## src/rtl/serial_adder_pkg.sv

```systemverilog
// rtl/serial_adder_pkg.sv - state encoding and sizing helper for the bit-serial adder
package serial_adder_pkg;

    typedef enum logic [1:0] {
        ST_IDLE = 2'd0,
        ST_ADD  = 2'd1,
        ST_HOLD = 2'd2
    } state_t;

    function automatic int clog2(input int value);
        int r;
        int v;
        r = 0;
        v = value - 1;
        while (v > 0) begin
            r = r + 1;
            v = v >> 1;
        end
        return r;
    endfunction

endpackage

```

## src/rtl/full_adder_gate.sv

```systemverilog
// rtl/full_adder_gate.sv - one-bit gate-level full adder cell
module full_adder_gate (
    output logic C_out,
    output logic S,
    input  logic A,
    input  logic B,
    input  logic C_in
);

    logic p;
    logic g;
    logic t;

    assign p     = A ^ B;
    assign g     = A & B;
    assign t     = p & C_in;
    assign S     = p ^ C_in;
    assign C_out = g | t;

endmodule

```

## src/rtl/serial_adder_fsm.sv

```systemverilog
// rtl/serial_adder_fsm.sv - WIDTH-bit adder that feeds one full-adder cell LSB first
module serial_adder_fsm
    import serial_adder_pkg::*;
#(
    parameter int WIDTH = 8
) (
    input  logic             clk,
    input  logic             rst_n,
    input  logic             in_valid,
    output logic             in_ready,
    input  logic [WIDTH-1:0] A,
    input  logic [WIDTH-1:0] B,
    input  logic             C_in,
    output logic             out_valid,
    input  logic             out_ready,
    output logic [WIDTH-1:0] S,
    output logic             C_out,
    output logic             busy
);

    localparam int CNT_W = (clog2(WIDTH) < 1) ? 1 : clog2(WIDTH);

    state_t             state;
    state_t             state_next;
    logic [WIDTH-1:0]   a_sh;
    logic [WIDTH-1:0]   b_sh;
    logic [WIDTH-1:0]   s_sh;
    logic [WIDTH-1:0]   s_next;
    logic [CNT_W-1:0]   cnt;
    logic               carry;
    logic               s_bit;
    logic               c_bit;
    logic               last;

    full_adder_gate u_cell (
        .C_out (c_bit),
        .S     (s_bit),
        .A     (a_sh[0]),
        .B     (b_sh[0]),
        .C_in  (carry)
    );

    // New sum bit enters at the MSB so the LSB-first stream lands in place after WIDTH steps
    assign s_next = (s_sh >> 1) | {s_bit, {(WIDTH-1){1'b0}}};
    assign last   = (cnt == CNT_W'(WIDTH - 1));
    assign busy   = (state != ST_IDLE);

    always_ff @(posedge clk) begin
        if (!rst_n) begin
            state <= ST_IDLE;
        end else begin
            state <= state_next;
        end
    end

    always_comb begin
        state_next = state;
        in_ready   = 1'b0;
        case (state)
            ST_IDLE: begin
                in_ready = 1'b1;
                if (in_valid) state_next = ST_ADD;
            end
            ST_ADD: begin
                if (last) state_next = ST_HOLD;
            end
            ST_HOLD: begin
                in_ready = out_ready;
                if (out_ready) state_next = in_valid ? ST_ADD : ST_IDLE;
            end
            default: state_next = ST_IDLE;
        endcase
    end

    always_ff @(posedge clk) begin
        if (!rst_n) begin
            a_sh      <= '0;
            b_sh      <= '0;
            s_sh      <= '0;
            cnt       <= '0;
            carry     <= 1'b0;
            S         <= '0;
            C_out     <= 1'b0;
            out_valid <= 1'b0;
        end else begin
            if (state == ST_ADD) begin
                a_sh  <= a_sh >> 1;
                b_sh  <= b_sh >> 1;
                s_sh  <= s_next;
                carry <= c_bit;
                cnt   <= cnt + CNT_W'(1);
                if (last) begin
                    S         <= s_next;
                    C_out     <= c_bit;
                    out_valid <= 1'b1;
                end
            end else if (in_valid && in_ready) begin
                a_sh  <= A;
                b_sh  <= B;
                s_sh  <= '0;
                cnt   <= '0;
                carry <= C_in;
            end
            // S and C_out intentionally keep the last result after the drain
            if (state == ST_HOLD && out_ready) out_valid <= 1'b0;
        end
    end

endmodule
```

## config.mk

```make
export PLATFORM = asap7
export DESIGN_NAME = serial_adder_fsm
export DESIGN_NICKNAME = d
export VERILOG_FILES = /design/src/rtl/serial_adder_pkg.sv /design/src/rtl/full_adder_gate.sv /design/src/rtl/serial_adder_fsm.sv
export SDC_FILE = /design/constraint.sdc
export NUM_CORES = 1
export LEC_CHECK = 0
export BUFFER_PORTS_ARGS = -buffer_cell BUFx2_ASAP7_75t_R
export CAP_MARGIN = 20
export CORE_MARGIN = 2.5
export CORE_UTILIZATION = 37
export CORNER = TC
export CTS_CLUSTER_DIAMETER = 30
export CTS_CLUSTER_SIZE = 24
export DETAILED_ROUTE_END_ITERATION = 10
export PLACE_DENSITY = 0.63
export SYNTH_ARGS = -nofsm -noshare
export SYNTH_HDL_FRONTEND = slang
export SYNTH_SLANG_ARGS = --single-unit
export TNS_END_PERCENT = 1
```

## constraint.sdc

```tcl
# times in ps, capacitances in fF
create_clock -name clk -period 210 [get_ports clk]
set_input_delay 21 -clock clk [delete_from_list [all_inputs] [get_ports clk]]
set_output_delay 21 -clock clk [all_outputs]
set_load 0.5 [all_outputs]
```

==> flow_summary.yaml, run 1 <==
floorplanning:
  initial_utilization: 0.391
  dieWidth_um: 13.5
  pin_count: 33
  placeable_core_region_sq_um: 68.2
  num_rows: 30
  die_height_um: 13.5
  design.die.area_sq_um: 182
clock_network:
  cts_max_level: 2
  worst_skew_pair.late_latency_ps: 54
  tritoncts_clock_tree: "done"
  clock-sinks: 39
  clock_tree.buffer_depth: 2
  clk_pin_slew_worst_paths_ps: 36
  cts_buffers: 5
  cts_root_buffer: "BUFx2_ASAP7_75t_R"
grt:
  vias_in_the_first_global_route: 1857
  grtUsageTotal: 0.0355
  globalRoute.totalOverflow: 0
  grt_pass1_wl_um: 843
  maximum_number_of_pins_on_one_net_before_global_route_repair: 27
setup_path:
  worst_reg2reg_path_depth: 6
  rr_endpoint: "carry"
  timing.critical_path.from_type: "flip-flop"
  cp.buffers_inverters: 3
  worstPathRequired_ps: 263
  critical_path_cell_count: 6
  cell_chain_critical_path: "BUFx3 -> INVx2 -> AOI21x1 -> BUFx6f -> OR3x1 -> OA211x2"
  timing.critical_path.slowest_stage_cell: "DFFHQNx1_ASAP7_75t_R"
  endpoint_kind: "flip-flop"
  critPathKind: "reg2reg"
  arrival_ps: 278
  worst_setup_path_endpoint: "carry"
  startpoint: "state[0]"
  ff2ff_setup_slack_ps: -15
  max_stage_delay_ps: 62
  beginning_of_the_worst_register_to_register_path: "state[0]"
  crit_fanout: 11
  critPathTopFamily: "buffers and inverters"
detailed_routing:
  route.m3.wl_um: 237
  drt-initial-drc-count: 60
  highest-signal-layer: "M5"
  first_pass_iters: 4
  dr_total_vias: 1970
  routed_wl_um: 533
  detail_route.wl_per_cell_um: 1.63
  ant_nets: 0
  routed-wl-m4_um: 34
  via_per_inst: 6.04
  routedLengthm2_um: 224
  drcViolationCount: 0
place:
  placedCellCount: 310
  gpl.final_weighted_congestion: 0.508
  dpl.hpwl_um: 388
  buffer_ports.inserted: 32
yosys:
  netlist_area_before_placement_sq_um: 26.7
  ys_async_sr_fraction: 0
  synth.net_count: 237
  largest_family_of_logic_cells_by_synthesized_area: "compound AO/OA/AOI/OAI gates"
  synth_simple_gate_area_frac: 0.183
  synth_area_per_cell_sq_um: 0.124
  yosys.area_share.adder: 0.00764
  ys_seq_area_frac: 0.426
  synth.top_cells.by_area: "DFFHQNx1_ASAP7_75t_R (43%), OA211x2_ASAP7_75t_R (11%), INVx1_ASAP7_75t_R (6.4%), OA21x2_ASAP7_75t_R (6.1%), OR3x1_ASAP7_75t_R (5.9%)"
  synth_seq_cells: 39
  ys.warnings.count: 1
  synth-compound-area-share: 0.260
  top_cells_by_instance_count_after_synthesis: "DFFHQNx1_ASAP7_75t_R (39), INVx1_ASAP7_75t_R (39), OA211x2_ASAP7_75t_R (26)"
  synth-xor-area-share: 0
  synth_top_area_share: 0.426
  synth_largest_area_cell: "DFFHQNx1_ASAP7_75t_R"
  netlist-cell-type-count: 20
  prevailing_post_synth_register_cell: "DFFHQNx1_ASAP7_75t_R"
  syn_inst: 215
timing:
  fin_worst_skew_ps: 4.86
  tightest_slew_ps: 82.5
  rsz0062_at_grt: "yes"
  fin_tns_setup_ps: -267
  post-route-period-util: 1.07
  timing.final.ws_setup_ps: -15.2
  report.final.setup_viol: 26
  period_needed_ps: 225
  fmax_mhz: 4440
  hold_viol: 0
  final_max_slew_viol_count: 0
  relSlewSlack: 0.742
job:
  maxCapViolCount: 0
layout:
  fin_nets: 287
  fraction_of_layout_instances_using_a_drive_strength_above_1: 0.455
  num_antenna_cells: 0
  regArea_sq_um: 11.4
  layout.cells.non_filler: 326
  synthToLayoutAreaGrowth_pct: 24.5
  multi_input_area_sq_um: 12.1
  fillCellCount: 381
power:
  power_density_nw_per_um2: 13800
  comb_power_share: 0.202
  worst_vdd_rail_ir_drop_v: 0.00322
  power_frac_clock: 0.281
  leakagePower_nw: 31.4
  total_switching_power_w: 0.000120
  netSwitchingFraction: 0.261
  proportion_of_power_drawn_by_flip_flops_and_latches: 0.517
  cell_internal_pwr_w: 0.000340
worst_hold_path:
  hold_path_class: "in2reg"
status:
  run_status: "finished with violations"
  failing_checks: "negative setup slack"
==> cells by family after synthesis <==
| kind of cell | count (synthesis) |
|---|---|
| flops | 39 |
| buf+inv | 58 |
| simple gates | 56 |
| compound gates | 61 |
| fa+ha+maj | 1 |
==> sequential cells by signal, indices dropped and copies added, names as in the netlist, 2 cells and up <==
name,count
s_sh,7
b_sh,8
state,2
a_sh,8
cnt,3
S,8
==> stage by stage <==
step / setup WS, ps / utilization / power [W] / hold slack, ps / instance area (sq um)
2_1_floorplan: -23.3 / - / 0.000317 / 33.8 / 26.7
6_report: -15.2 / 0.487 / 0.000460 / 4.45 / 33.2
3_5_place_dp: -6.50 / 0.462 / 0.000336 / 56.8 / 31.5
4_1_cts: -15.1 / 0.480 / 0.000459 / 3.98 / 32.7
5_1_grt: -20.3 / 0.487 / 0.000474 / 1.87 / 33.2
3_3_place_gp: -4.86 / 0.462 / 0.000336 / 57.4 / 31.5
==> repair_timing <==
item / in CTS / in global routing
hold buffers: 3 / 0
setup buffers: 1 / 3
resized for setup: 6 / 4
setup endpoints to repair: 26 / 34
pin swaps: 1 / 2
gates cloned: 0 / 1
hold endpoints to repair: 3 / 0
==> per-layer routing <==
| layer | global-route usage | vias to the layer above |
|---|---|---|
| M2 | 0.0781 | 1034 |
| M7 | 0 | - |
| M4 | 0.0120 | 30 |
| M6 | 0 | 0 |
| M3 | 0.0652 | 81 |
| M5 | 0.0185 | 0 |
| M1 | - | 825 |
==> area by class of cell <==
class	count	area share
Clock buffer	7	0.0206
Inverter	40	0.0531
Tap cell	60	0.0526
Multi-Input combinational cell	118	0.364
Clock inverter	1	0.00219
Timing Repair Buffer	61	0.165
Sequential cell	39	0.342
==> power groups by stage <==
stage / sequential [W] / clock [W] / combinational, W
after floorplan: 0.000247 / 0 / 0.0000694
after global placement: 0.000248 / 0 / 0.0000883
after detailed placement: 0.000248 / 0 / 0.0000883
after CTS: 0.000238 / 0.000131 / 0.0000900
after global routing: 0.000239 / 0.000137 / 0.0000980
final: 0.000238 / 0.000129 / 0.0000927
==> worst reg2reg max path, stage delays in order (launching register included) <==
cell and delay [ps]:
DFFHQNx1_ASAP7_75t_R 62, BUFx3_ASAP7_75t_R 27, INVx2_ASAP7_75t_R 19, AOI21x1_ASAP7_75t_R 23, BUFx6f_ASAP7_75t_R 28, OR3x1_ASAP7_75t_R 31
OA211x2_ASAP7_75t_R 35
==> worst min path at each step <==
stage	startpoint	to	slack [ps]	cells past startpoint
after global routing	B[6]	b_sh[6]	2	4
final	A[6]	a_sh[6]	4	4
after detailed placement	out_ready	state[1]	57	3
after CTS	A[6]	a_sh[6]	4	4
after global placement	out_ready	state[1]	57	3
after floorplan	out_ready	state[1]	34	2
==> cell usage in the layout (no fill, tap or decap) <==
cell,Yosys,routed
AND2x2_ASAP7_75t_R,7,7
BUFx2_ASAP7_75t_R,12,39
BUFx4f_ASAP7_75t_R,0,1
DFFHQNx1_ASAP7_75t_R,39,39
INVx1_ASAP7_75t_R,39,39
OAI21x1_ASAP7_75t_R,2,2
AO21x1_ASAP7_75t_R,3,3
AND3x1_ASAP7_75t_R,17,17
AO21x2_ASAP7_75t_R,1,1
INVx2_ASAP7_75t_R,1,1
OR3x1_ASAP7_75t_R,18,18
INVx3_ASAP7_75t_R,0,1
AOI21x1_ASAP7_75t_R,2,2
NOR2x1_ASAP7_75t_R,3,3
AO32x1_ASAP7_75t_R,8,8
AOI211x1_ASAP7_75t_R,3,3
BUFx6f_ASAP7_75t_R,2,11
BUFx3_ASAP7_75t_R,4,16
BUFx10_ASAP7_75t_R,0,1
OA211x2_ASAP7_75t_R,26,26
NAND2x2_ASAP7_75t_R,0,1
FAx1_ASAP7_75t_R,1,1
OA21x2_ASAP7_75t_R,16,16
NAND2x1_ASAP7_75t_R,11,10
Note: power is estimated with default switching activity, not from simulation.
==> run 2: changes to the inputs <==
Settings changed: PLACE_DENSITY 0.63 to default.
==> run 2 against run 1 <==
The run still ends with negative setup slack unresolved. Cell count decreased by 0.92%. Die area unchanged. Critical path depth decreased by 1. Sequential share of layout area increased by 0.38 points. Setup slack improved by 5.0 ps. Power decreased by 0.56%. Combinational power decreased by 2%. Clock power about the same. Fmax increased by 2.3%. Critical endpoint is now b_sh[0].
==> flow_summary.yaml, run 2 (synthesized netlist as in run 1, its figures left out) <==
clock_network:
  cts_max_level: 2
  cts_root_buffer: "BUFx2_ASAP7_75t_R"
  clock-sinks: 39
  tritoncts_clock_tree: "done"
  clk_pin_slew_worst_paths_ps: 37
  cts_buffers: 5
  worst_skew_pair.late_latency_ps: 53
  clock_tree.buffer_depth: 2
place:
  placedCellCount: 310
  gpl.final_weighted_congestion: 0.522
  dpl.hpwl_um: 398
  buffer_ports.inserted: 32
detailed_routing:
  routed_wl_um: 531
  ant_nets: 0
  drcViolationCount: 0
  via_per_inst: 5.99
  drt-initial-drc-count: 68
  detail_route.wl_per_cell_um: 1.64
  dr_total_vias: 1935
  first_pass_iters: 4
setup_path:
  cell_chain_critical_path: "INVx1 -> BUFx6f -> OA21x2 -> OR3x1 -> OA211x2"
  endpoint_kind: "flip-flop"
  timing.critical_path.from_type: "flip-flop"
  crit_fanout: 13
  worstPathRequired_ps: 262
  max_stage_delay_ps: 70
  timing.critical_path.slowest_stage_cell: "DFFHQNx1_ASAP7_75t_R"
  arrival_ps: 272
  critPathKind: "reg2reg"
  ff2ff_setup_slack_ps: -10
floorplanning:
  dieWidth_um: 13.5
  placeable_core_region_sq_um: 68.2
  die_height_um: 13.5
  pin_count: 33
  num_rows: 30
  initial_utilization: 0.391
  design.die.area_sq_um: 182
layout:
  regArea_sq_um: 11.4
  multi_input_area_sq_um: 12.1
  layout.cells.non_filler: 323
  synthToLayoutAreaGrowth_pct: 23.1
  fillCellCount: 376
  fraction_of_layout_instances_using_a_drive_strength_above_1: 0.445
  fin_nets: 284
  top_library_cells_by_usage_in_the_layout_fill_and_taps_aside: "DFFHQNx1_ASAP7_75t_R (39), INVx1_ASAP7_75t_R (39), BUFx2_ASAP7_75t_R (38), OA211x2_ASAP7_75t_R (26), OR3x1_ASAP7_75t_R (18)"
  reg_top3: "S x8, a_sh x8, b_sh x8"
  num_antenna_cells: 0
timing:
  relSlewSlack: 0.729
  rsz0062_at_grt: "yes"
  hold_viol: 0
  post-route-period-util: 1.05
  fin_tns_setup_ps: -173
  period_needed_ps: 220
  timing.final.ws_setup_ps: -10.2
  final_max_slew_viol_count: 0
  tightest_slew_ps: 86.7
  fmax_mhz: 4540
  fin_worst_skew_ps: 4.79
  report.final.setup_viol: 26
grt:
  grt_pass1_wl_um: 858
  maximum_number_of_pins_on_one_net_before_global_route_repair: 30
  grtUsageTotal: 0.0361
  vias_in_the_first_global_route: 1828
  globalRoute.totalOverflow: 0
worst_hold_path:
  hold_path_class: "in2reg"
job:
  maxCapViolCount: 0
power:
  worst_vdd_rail_ir_drop_v: 0.00260
  power_density_nw_per_um2: 13900
  leakagePower_nw: 30.7
status:
  failing_checks: "negative setup slack"
  run_status: "finished with violations"
[run 2: final cells by class]
class | instances | share of cell area
tap | 60 | 0.0532
clock buffer | 7 | 0.0208
timing repair buffer | 58 | 0.157
multi-input combinational | 118 | 0.367
sequential | 39 | 0.346
inverter | 40 | 0.0537
clock inverter | 1 | 0.00222
[run 2: report_power, final]
part           total (W)  leakage, nW  internal (W)  switching [W]
logic          0.0000910         21.2     0.0000503      0.0000407
clock network   0.000128        0.861     0.0000548      0.0000735
registers       0.000238         8.68      0.000234     0.00000425
total           0.000457         30.7      0.000339       0.000118
[run 2: repair_timing]
item                                    CTS  global route
endpoints found under the hold margin     3             0
resized for setup                         3             3
endpoints found under the setup margin   22            27
hold buffers                              3             0
setup buffers                             2             0
[run 2: worst paths after layout]
check | cells past startpoint | from | endpoint
max | 5 | state[1] | b_sh[0]
min | 4 | B[6] | b_sh[6]
max reg2reg | 5 | state[1] | b_sh[0]
min reg2reg | 1 | a_sh[6] | a_sh[6]
[run 2: critical path, delay by kind of cell (launching register included)]
kind                   cells  cell delay, ps
buffers and inverters      2              57
AO/OA/AOI/OAI              2              61
flip-flops                 1              70
AND/OR/NAND/NOR            1              28
[run 2: layer usage]
layer,routed length [um],up-vias,GRT usage
M7,0,-,0
M5,36,0,0.0169
M4,35,28,0.0122
M3,238,83,0.0679
M2,221,1005,0.0793
M6,0,0,0
M1,-,819,-
[run 2: per-stage QoR]
step                      hold WS [ps]  instance area [sq um]  power, W  utilization  setup WS [ps]
final                             5.91                   32.9  0.000457        0.482          -10.2
after global routing              3.16                   32.9  0.000471        0.482          -16.9
after CTS                         4.18                   32.8  0.000460        0.481          -7.86
after detailed placement          58.7                   31.6  0.000337        0.463         -0.666
after global placement            58.9                   31.6  0.000337        0.463         -0.603
after floorplan                   33.8                   26.7  0.000317            -          -23.3
==> run 3: changes to the inputs <==
Settings changed: CELL_PAD_IN_SITES_DETAIL_PLACEMENT from default to 2, CELL_PAD_IN_SITES_GLOBAL_PLACEMENT from default to 2, CORE_UTILIZATION 37 to 32, PLACE_DENSITY_LB_ADDON from default to 0.1.
==> run 3 against run 2 <==
The flow still finishes with violations (negative setup slack). Power rose by 6.6%. Global-route usage is 0.16 points higher. Fmax decreased by 2.2%. Count of clock-buffer cells in the layout fell by 1. Sequential share of layout area down 0.41 points. Clock skew rose by 0.13 ps. Critical path depth rose by 1. Critical path type unchanged. Critical endpoint is now C_out.
==> flow_summary.yaml, run 3 (synthesized netlist as in run 1, its figures left out) <==
status:
  run_status: "finished with violations"
  failing_checks: "negative setup slack"
clock_network:
  cts_root_buffer: "BUFx2_ASAP7_75t_R"
  clk_pin_slew_worst_paths_ps: 41
  cts_buffers: 5
  tritoncts_clock_tree: "done"
  clock-sinks: 39
  worst_skew_pair.late_latency_ps: 55
  clock_tree.buffer_depth: 2
  cts_max_level: 2
floorplanning:
  initial_utilization: 0.330
  design.die.area_sq_um: 200
  die_height_um: 14.1
  placeable_core_region_sq_um: 80.8
  num_rows: 33
  dieWidth_um: 14.1
  pin_count: 33
grt:
  globalRoute.totalOverflow: 0
  grtUsageTotal: 0.0378
  maximum_number_of_pins_on_one_net_before_global_route_repair: 26
  vias_in_the_first_global_route: 1961
  grt_pass1_wl_um: 969
detailed_routing:
  ant_nets: 0
  via_per_inst: 5.96
  drcViolationCount: 0
  routedLengthm2_um: 260
  detail_route.wl_per_cell_um: 1.90
  dr_total_vias: 1956
  first_pass_iters: 3
  routed_wl_um: 622
  drt-initial-drc-count: 49
  route.m3.wl_um: 287
  routed-wl-m4_um: 50
place:
  placed_area_sq_um: 31.6
  dpl.hpwl_um: 466
  buffer_ports.inserted: 32
  placedCellCount: 316
  post-place-ws_ps: -18.7
  gpl.final_weighted_congestion: 0.515
timing:
  report.final.setup_viol: 27
  tightest_slew_ps: 78.0
  fmax_mhz: 4440
  post-route-period-util: 1.07
  fin_tns_setup_ps: -254
  hold_viol: 0
  period_needed_ps: 225
  rsz0062_at_grt: "yes"
  final_max_slew_viol_count: 0
  relSlewSlack: 0.756
  fin_worst_skew_ps: 4.92
  timing.final.ws_setup_ps: -15.2
layout:
  synthToLayoutAreaGrowth_pct: 24.6
  fin_nets: 283
  num_antenna_cells: 0
  regArea_sq_um: 11.4
  top_library_cells_by_usage_in_the_layout_fill_and_taps_aside: "DFFHQNx1_ASAP7_75t_R (39), INVx1_ASAP7_75t_R (39), BUFx2_ASAP7_75t_R (38), OA211x2_ASAP7_75t_R (26), OR3x1_ASAP7_75t_R (18)"
  final_core_utilization: 0.412
  final_cell_area_sq_um: 33.3
  multi_input_area_sq_um: 12.1
  fraction_of_layout_instances_using_a_drive_strength_above_1: 0.447
  reg_top3: "S x8, a_sh x8, b_sh x8"
  fillCellCount: 561
  layout.cells.non_filler: 328
job:
  maxCapViolCount: 0
setup_path:
  critPathMostFrequentCell: "BUFx6f_ASAP7_75t_R"
  cell_chain_critical_path: "BUFx3 -> BUFx6f -> OR3x1 -> BUFx6f -> NAND2x1 -> OA211x2"
  timing.critical_path.from_type: "flip-flop"
  worstPathRequired_ps: 255
  timing.critical_path.slowest_stage_cell: "DFFHQNx1_ASAP7_75t_R"
  critPathKind: "reg2reg"
  arrival_ps: 270
  crit_fanout: 16
  endpoint_kind: "flip-flop"
  max_stage_delay_ps: 60
worst_hold_path:
  hold_path_class: "in2reg"
power:
  power_density_nw_per_um2: 14600
  worst_vdd_rail_ir_drop_v: 0.00318
  leakagePower_nw: 31.0
-- run 3: per-stage QoR --
step / power [W] / hold WS [ps]
4_1_cts: 0.000492 / 0.421
6_report: 0.000487 / 1.69
2_1_floorplan: 0.000317 / 33.8
5_1_grt: 0.000503 / 0.583
3_5_place_dp: 0.000338 / 56.8
3_3_place_gp: 0.000337 / 55.6
-- run 3: worst paths after layout --
| check | depth (start not counted) | startpoint | slack (ps) | endpoint |
|---|---|---|---|---|
| min | 4 | B[6] | 2 | b_sh[6] |
| max reg2reg | 6 | state[0] | -15 | C_out |
| max | 6 | state[0] | -15 | C_out |
| min reg2reg | 1 | b_sh[6] | 58 | b_sh[6] |
-- run 3: area by class of cell --
cell class,instances,area share
multi-input cells,118,0.364
flip-flops and latches,39,0.342
repair buffers,57,0.155
well taps,66,0.0578
inverters,40,0.0530
clock buffers,6,0.0241
clock inverters,2,0.00438
-- run 3: timing repair --
item,CTS,global route
hold buffers,3,0
cloned,0,0
setup endpoints to repair,32,34
setup buffers,1,0
hold endpoints to repair,4,0
gates resized for setup,8,0
pin swaps,0,6
-- run 3: critical path: cells and delay by family (launching register included) --
family          cells  cell delay (ps)
simple gates        2               48
compound gates      1               27
buf+inv             3               74
flops               1               60
-- run 3: routing by layer --
layer | up-vias | GRT usage | share of wire
M2 | 1051 | 0.0794 | 0.42
M5 | 0 | 0.0116 | 0.037
M3 | 65 | 0.0730 | 0.46
M7 | - | 0 | 0
M6 | 0 | 0 | 0
M1 | 817 | - | -
M4 | 23 | 0.0206 | 0.080
-- run 3: where the power goes --
part	switching, W	internal (W)	leakage, nW
registers	0.00000409	0.000234	8.68
logic	0.0000422	0.0000514	21.1
clock network	0.0000805	0.0000754	1.21
